$ cat config.mk
export PLATFORM = asap7
export DESIGN_NAME = uart_rsp_tx
export DESIGN_NICKNAME = d
export VERILOG_FILES = /design/src/rtl/uart_rsp_tx.sv
export SDC_FILE = /design/constraint.sdc
export NUM_CORES = 1
export LEC_CHECK = 0
export BUFFER_PORTS_ARGS = -buffer_cell BUFx4_ASAP7_75t_R
export CAP_MARGIN = 40
export CORE_MARGIN = 1
export CORE_UTILIZATION = 40
export CORNER = TC
export CTS_BUF_LIST = BUFx4_ASAP7_75t_R BUFx8_ASAP7_75t_R BUFx16f_ASAP7_75t_R
export DETAILED_ROUTE_END_ITERATION = 6
export GPL_ROUTABILITY_DRIVEN = 0
export PLACE_DENSITY = 0.61
export REMOVE_ABC_BUFFERS = 1
export SLEW_MARGIN = 15
export SYNTH_ARGS = -nofsm -noshare
export SYNTH_HDL_FRONTEND = slang
export SYNTH_SLANG_ARGS = --single-unit
$ cat constraint.sdc
# times in ps, capacitances in fF
create_clock -name clk -period 370 [get_ports clk]
set_clock_uncertainty 20 [all_clocks]
set_input_delay 0 -clock clk [delete_from_list [all_inputs] [get_ports clk]]
set_output_delay 0 -clock clk [all_outputs]
set_load 3 [all_outputs]
$ cat src/rtl/uart_rsp_tx.sv
// uart_rsp_tx: frames a tagged 16-bit response as '!', tag, data hi, data lo and sends it 8N1, LSB first.
// Latency: start bit begins on the accepting edge; rsp_done pulses 40*CLKS_PER_BIT cycles later.
// Backpressure: rsp_ready is high only while idle; the source holds rsp_valid until accepted.
module uart_rsp_tx #(
    parameter int         CLKS_PER_BIT = 434,
    parameter logic [7:0] MGU_TAG      = 8'h4D,
    parameter logic [7:0] GNU_TAG      = 8'h47
) (
    input  logic        clk,
    input  logic        rst_n,
    input  logic        rsp_valid,
    input  logic        rsp_sel,
    input  logic [15:0] rsp_data,
    output logic        rsp_ready,
    output logic        oData,
    output logic        tx_active,
    output logic        rsp_done
);
    localparam int            CW      = (CLKS_PER_BIT > 1) ? $clog2(CLKS_PER_BIT) : 1;
    localparam logic [CW-1:0] CNT_MAX = CW'(CLKS_PER_BIT - 1);
    localparam logic [CW-1:0] CNT_ONE = CW'(1);

    typedef enum logic [2:0] {IDLE, START, DATA, STOP, DONE} state_t;

    state_t        state;
    logic [CW-1:0] clk_cnt;
    logic [2:0]    bit_idx;
    logic [1:0]    byte_idx;
    logic [31:0]   frame;
    logic [7:0]    cur_byte;
    logic [2:0]    nxt_bit;
    logic          bit_end;

    // byte 0 ('!') sits in the top byte of the frame register
    always_comb begin
        cur_byte = frame[{~byte_idx, 3'b000} +: 8];
        nxt_bit  = bit_idx + 3'd1;
        bit_end  = (clk_cnt == CNT_MAX);
    end

    always_ff @(posedge clk or negedge rst_n) begin
        if (!rst_n) begin
            state     <= IDLE;
            clk_cnt   <= '0;
            bit_idx   <= '0;
            byte_idx  <= '0;
            frame     <= '0;
            rsp_ready <= 1'b0;
            oData     <= 1'b1;
            tx_active <= 1'b0;
            rsp_done  <= 1'b0;
        end else begin
            case (state)
                IDLE: begin
                    oData     <= 1'b1;
                    tx_active <= 1'b0;
                    rsp_done  <= 1'b0;
                    clk_cnt   <= '0;
                    if (rsp_valid && rsp_ready) begin
                        frame     <= {8'h21, (rsp_sel ? GNU_TAG : MGU_TAG), rsp_data};
                        byte_idx  <= 2'd0;
                        state     <= START;
                        oData     <= 1'b0;
                        tx_active <= 1'b1;
                        rsp_ready <= 1'b0;
                    end else begin
                        rsp_ready <= 1'b1;
                    end
                end
                START: begin
                    if (bit_end) begin
                        clk_cnt <= '0;
                        bit_idx <= 3'd0;
                        oData   <= cur_byte[0];
                        state   <= DATA;
                    end else begin
                        clk_cnt <= clk_cnt + CNT_ONE;
                    end
                end
                DATA: begin
                    if (bit_end) begin
                        clk_cnt <= '0;
                        if (bit_idx == 3'd7) begin
                            oData <= 1'b1;
                            state <= STOP;
                        end else begin
                            bit_idx <= nxt_bit;
                            oData   <= cur_byte[nxt_bit];
                        end
                    end else begin
                        clk_cnt <= clk_cnt + CNT_ONE;
                    end
                end
                STOP: begin
                    if (bit_end) begin
                        clk_cnt <= '0;
                        if (byte_idx == 2'd3) begin
                            oData     <= 1'b1;
                            tx_active <= 1'b0;
                            rsp_done  <= 1'b1;
                            state     <= DONE;
                        end else begin
                            byte_idx <= byte_idx + 2'd1;
                            oData    <= 1'b0;
                            state    <= START;
                        end
                    end else begin
                        clk_cnt <= clk_cnt + CNT_ONE;
                    end
                end
                DONE: begin
                    rsp_done  <= 1'b0;
                    oData     <= 1'b1;
                    tx_active <= 1'b0;
                    rsp_ready <= 1'b1;
                    state     <= IDLE;
                end
                default: begin
                    state     <= IDLE;
                    oData     <= 1'b1;
                    tx_active <= 1'b0;
                    rsp_done  <= 1'b0;
                    rsp_ready <= 1'b0;
                end
            endcase
        end
    end
endmodule

==> flow_metrics.py, run 1 <==
metrics = {
    "worst_setup_path": {
        "crit_required_ps": 389,
        "rrSetupSlack_ps": 58,
        "worstPathMaxFanout": 30,
        "cp-start-kind": "flop",
        "end_kind": "flop",
        "arrival_ps": 332,
        "path_class": "reg -> reg",
    },
    "grt": {
        "grt_max_degree": 41,
        "overflow": 0,
        "grtUsageTotal_pct": 7.066,
        "grt_pass1_wl_mm": 1.143,
        "first_global_vias": 2575,
    },
    "timing": {
        "setup_viol": 0,
        "relSlewSlack_pct": 42.88,
        "slew_viol_final": 0,
        "final_hold_viol_count": 0,
        "tns_ps": 0,
        "fmax_mhz": 3200,
        "min_period_ps": 312.5,
        "worstMarginPinSlew_ps": 182.8,
        "period_share_pct": 84.45,
        "rsz0062_at_grt": "no",
    },
    "final_layout": {
        "final_cell_mix": "BUFx2 (67), DFFASRHQNx1 (40), TIEHIx1 (40), AO21x1 (39), BUFx4 (29)",
        "fin_util_pct": 53.75,
        "stdcell_count": 452,
        "final_net_count": 403,
        "design_area_sq_um": 45.56,
        "final_common_cell": "BUFx2",
        "area.growth.synth_to_final_pct": 32.13,
        "diodes": 0,
        "fill_cells": 497,
        "drive_gt1_share_pct": 38.28,
    },
    "place": {
        "dp_cells": 377,
        "hpwlAfterDp_microns": 454.5,
        "place_area_sq_um": 39.93,
        "port_buffers": 23,
    },
    "floorplan": {
        "chipWidth_microns": 11.28,
        "row_count": 34,
        "die_h_microns": 11.28,
        "core_sq_um": 84.77,
        "io_pins": 24,
        "dieArea_sq_um": 127.3,
        "start_util_pct": 40.68,
    },
    "routing": {
        "drt-initial-drc-count": 76,
        "drc": 0,
        "finalWirelength_microns": 668,
        "drt-vias-per-instance": 6.029,
        "drtPass1Iterations": 3,
        "num_vias": 2725,
        "detail_route.wl_per_cell_microns": 1.478,
        "drtAntennaViolNets": 0,
    },
    "clock_network": {
        "cts_buffers": 5,
        "cts_root_buf": "BUFx4",
        "worstSkewPairLatency_ps": 57,
        "cts_sinks": 40,
        "cts_setup_buffers": 0,
        "cts_buffer_depth": 2,
        "clk_pin_slew_ps": 24,
        "h-tree-depth": 2,
        "cts_tree": "done",
    },
    "synth": {
        "synthCells": 255,
        "syn_area_per_cell_sq_um": 0.1352,
        "yosys_warnings": 1,
        "yosysUniqueCellTypes": 30,
        "ys_ff_latch": 40,
        "mappedNetlistArea_sq_um": 34.48,
        "ys_seq_area_share_pct": 43.97,
    },
    "run": {
        "maxCapViolCount": 0,
    },
    "status": {
        "status": "finished, final reports clean",
    },
    "hold_path": {
        "hp-class": "in -> async",
    },
    "power_and_ir_drop": {
        "peakVddDrop_mv": 1.458,
        "power_density_mw_per_mm2": 3942,
        "leakage_nw": 41.65,
    },
}
-- path summary, 6_finish.rpt --
check                          start        end  depth (start not counted)
max reg2reg                 state[2]   frame[4]                          6
min in group clk           rsp_valid   state[0]                          6
min reg2reg                tx_active  tx_active                          1
max                         state[2]   frame[4]                          6
max in group asynchronous      rst_n      oData                          4
min                            rst_n   rsp_done                          4
-- cells in the mapped netlist (all sizes together) --
cell,count,share of area (%)
NOR3,1,0.47
OA211,8,2.7
OA21,8,2.4
OR4,2,0.63
AO221,3,1.3
OAI22,2,0.85
AND5,1,0.85
INV,27,3.4
OR5,4,1.4
AOI21,5,1.7
OA31,1,0.63
BUF,14,3.4
AND3,14,3.6
NOR2,27,6.8
NAND2,13,3.5
TIEHI,1,0.13
AND2,19,4.8
AND4,4,1.2
OAI21,8,2.7
AO21,39,9.9
DFFASRHQN,40,44
OR2,2,0.51
AO32,2,0.68
OR3,10,2.6
-- cell families after synthesis --
kind of cell,count (synthesis),share of synthesized area [%]
flops,40,43.97
simple gates,97,26.30
buf+inv,41,6.808
other cells,1,0.1268
compound gates,76,22.79
-- flip-flops by register name, summed over array words and instances (netlist names) --
name / cells
frame: 19
bit_idx: 3
byte_idx: 2
tx_active: 1
state: 3
rsp_done: 1
oData: 1
rsp_ready: 1
clk_cnt: 9
-- through the flow --
stage          hold slack [ps]  power (mW)  setup WS (ps)
2_1_floorplan           -46.67     0.09250          30.42
3_3_place_gp             3.005      0.1003          68.18
3_5_place_dp             3.337      0.1004          68.99
4_1_cts                  8.132      0.1812          63.36
5_1_grt                  10.82      0.1859          51.20
6_report                 4.833      0.1796          57.54
-- per-layer routing --
layer  wire length (microns)  part of all wire (%)  track usage (%)  vias to the layer above
M1                         -                     -                -                     1087
M2                       257                    38            15.95                     1500
M3                       343                    51            14.53                      126
M4                        55                   8.2            2.260                       12
M5                        12                   1.8            1.642                        0
M6                         0                     0                0                        0
M7                         0                     0                0                        -
-- critical path: stages (launching register included) --
cell and delay [ps]:
DFFASRHQNx1 100, AND3x1 42, AND3x1 30, BUFx6f 28, AND2x2 30, BUFx2 17, AO21x1 15
-- timing repair --
| action | CTS | global route |
|---|---|---|
| hold buffers | 67 | 0 |
| endpoints found under the hold margin | 60 | 0 |
| gates resized for setup | 0 | 0 |
-- power breakdown --
group	total, mW	internal [mW]	switching (mW)	leakage [nW]
registers	0.0868	0.0868	0	6.84
logic	0.0194	0.0111	0.00826	34.0
clock network	0.0734	0.0311	0.0423	0.844
total	0.180	0.129	0.0506	41.6
-- area by class of cell --
class                      instances  area (sq um)  area share, %
inverter                          27         1.181          2.592
tap                               68         1.983          4.352
timing repair buffer              96         7.815          17.15
tie                               40         1.750          3.840
multi-input combinational        173         16.93          37.15
sequential                        40         15.16          33.28
clock buffer                       6        0.6124          1.344
clock inverter                     2        0.1312         0.2880
No activity file was read; power rests on OpenSTA's default activity.
==> run 2: changes to the inputs <==
Settings changed: ABC_AREA from default to 1.
Clock period 370 ps to 300 ps, I/O delays scaled along.
==> flow_metrics.py, run 2 <==
metrics = {
    "routing": {
        "drtAntennaViolNets": 0,
        "drt-vias-per-instance": 5.523,
        "route.m4.wl_microns": 31,
        "wl_m2_microns": 251,
        "drtPass1Iterations": 3,
        "detail_route.wl_per_cell_microns": 1.359,
        "drt-initial-drc-count": 64,
        "finalWirelength_microns": 621,
        "num_vias": 2524,
        "drc": 0,
        "wl_m3_microns": 317,
    },
    "timing": {
        "hold_slack_ps": 1.417,
        "relSlewSlack_pct": 43.76,
        "final_hold_viol_count": 0,
        "period_share_pct": 93.80,
        "fmax_mhz": 3554,
        "rsz0062_at_grt": "no",
        "setup_slack_ps": 18.60,
        "slew_viol_final": 0,
        "setup_viol": 0,
        "min_period_ps": 281.4,
        "worstMarginPinSlew_ps": 180.0,
    },
    "worst_setup_path": {
        "path_class": "reg -> reg",
        "crit_required_ps": 320,
        "cp-start-kind": "flop",
        "worstPathMaxFanout": 33,
        "rrSetupSlack_ps": 19,
        "r2r_start": "state[2]",
        "r2r_cells": 7,
        "end_kind": "flop",
        "r2r_end": "frame[4]",
        "arrival_ps": 301,
    },
    "synth": {
        "synth-simple-area-share_pct": 28.33,
        "ys_top_cells_by_area": "DFFASRHQNx1 (43%), NOR2x1 (9.8%), OAI21x1 (4.9%), NAND2x1 (4.7%), AO21x2 (4.0%)",
        "syn_area_per_cell_sq_um": 0.1395,
        "ys_ff_latch": 40,
        "ys_top_cells_by_count": "DFFASRHQNx1 (40), NOR2x1 (40), INVx1 (25)",
        "synth_comb_area_leader": "simple AND/OR/NAND/NOR gates",
        "synth_compound_area_share_pct": 20.34,
        "yosys.area.top_type": "DFFASRHQNx1",
        "mappedNetlistArea_sq_um": 35.56,
        "ys.flop_type": "DFFASRHQNx1",
        "yosysUniqueCellTypes": 33,
        "async_reset_ff_share_pct": 100.0,
        "synth-xor-area-share_pct": 0.9020,
        "synthAdderAreaFrac_pct": 0,
        "synthCells": 255,
        "synth.top_cell.area_share_pct": 42.64,
        "yosys_warnings": 1,
        "ys_seq_area_share_pct": 42.64,
    },
    "place": {
        "port_buffers": 23,
        "place_area_sq_um": 41.51,
        "hpwlAfterDp_microns": 431.9,
        "dp_slack_ps": 14.35,
    },
    "clock_network": {
        "clk_pin_slew_ps": 27,
        "cts_buffers": 5,
        "cts_root_buf": "BUFx4",
        "h-tree-depth": 2,
        "cts_tree": "done",
        "worstSkewPairLatency_ps": 58,
        "cts_sinks": 40,
        "cts_buffer_depth": 2,
        "cts.repair.resized": 0,
    },
    "final_layout": {
        "multi_input_comb_area_sq_um": 17.63,
        "final-seq-area_sq_um": 15.16,
        "final_cell_mix": "BUFx2 (62), NOR2x1 (40), DFFASRHQNx1 (40), TIEHIx1 (40), BUFx4 (28)",
        "final_net_count": 408,
        "design_area_sq_um": 46.85,
        "diodes": 0,
        "area.growth.synth_to_final_pct": 31.73,
        "final_common_cell": "BUFx2",
        "regMostFlops": "frame",
        "largest_register_ffs": 19,
        "drive_gt1_share_pct": 41.39,
        "fill_cells": 522,
        "fin_util_pct": 54.31,
        "reg_top3": "frame (19), clk_cnt (9)",
    },
    "grt": {
        "grtUsageTotal_pct": 6.166,
        "grt_pass1_wl_mm": 1.084,
        "grt_max_degree": 41,
        "overflow": 0,
        "first_global_vias": 2536,
    },
    "floorplan": {
        "start_util_pct": 41.23,
        "io_pins": 24,
        "die_h_microns": 11.43,
        "row_count": 34,
        "core_sq_um": 86.26,
        "chipWidth_microns": 11.43,
        "dieArea_sq_um": 130.6,
    },
    "run": {
        "maxCapViolCount": 0,
    },
    "power_and_ir_drop": {
        "power_density_mw_per_mm2": 18130,
        "leakage_nw": 33.69,
        "peakVddDrop_mv": 5.002,
    },
    "status": {
        "status": "finished, final reports clean",
    },
    "hold_path": {
        "hp-class": "in -> async",
    },
}
run 2: cell types whose count changed after synthesis, sizes merged, moves of 8 or more:
| cell | previous run | this run |
|---|---|---|
| AO21 | 39 | 28 |
| OA211 | 8 | 0 |
| NOR2 | 27 | 43 |
| INV | 27 | 36 |
| NAND2 | 13 | 21 |
run 2: metal layers:
layer	part of all wire, %	GRT usage [%]
M2	40	13.68
M3	51	12.54
M4	5.0	1.924
M5	3.4	1.990
M6	0	0
M7	0	0
run 2: layout make-up:
| cell class | instances | area share (%) |
|---|---|---|
| inverters | 36 | 3.828 |
| clock buffers | 5 | 1.089 |
| multi-input cells | 170 | 37.63 |
| tie cells | 40 | 3.735 |
| repair buffers | 95 | 16.65 |
| clock inverters | 3 | 0.4669 |
| well taps | 68 | 4.233 |
| flip-flops and latches | 40 | 32.37 |
run 2: power breakdown:
| part | switching [mW] | internal (mW) |
|---|---|---|
| clock | 0.0558 | 0.0341 |
| combinational | 0.251 | 0.236 |
| sequential | 0.0454 | 0.227 |
run 2: cells by family (layout without fill, tap and decap cells):
kind of cell / Yosys count / count (layout)
AOI/OAI and AO/OA: 67 / 67
xor gates and xnor gates: 2 / 2
buffers and inverters: 44 / 139
DFF: 40 / 40
other: 1 / 40
and+or+nand+nor: 101 / 101
run 2: critical path, stage by stage, from the launching register on:
cell         delay, ps
DFFASRHQNx1         79
AND3x4              43
INVx3               12
NOR2x2              13
BUFx6f              30
NOR2x1              18
AO21x2              19
BUFx2               17
run 2: repair_timing:
item,CTS,global route
endpoints found under the hold margin,59,0
setup buffers,0,1
endpoints found under the setup margin,0,1
hold buffers,62,0
run 2: worst max-delay path by stage:
stage          cells after the start    endpoint      from
4_1_cts                            7   frame[19]  state[2]
6_report                           7    frame[4]  state[2]
3_5_place_dp                       7   tx_active  state[2]
5_1_grt                            7  clk_cnt[8]  state[0]
3_3_place_gp                       7   tx_active  state[2]
2_1_floorplan                      5   tx_active  state[2]
run 2: metrics by stage:
step,setup TNS (ps),std cells,power (mW)
2_1_floorplan,-136.1,286,0.6432
3_3_place_gp,0,386,0.7115
3_5_place_dp,0,386,0.7137
4_1_cts,0,456,0.8519
5_1_grt,0,457,0.8856
6_report,0,457,0.8495
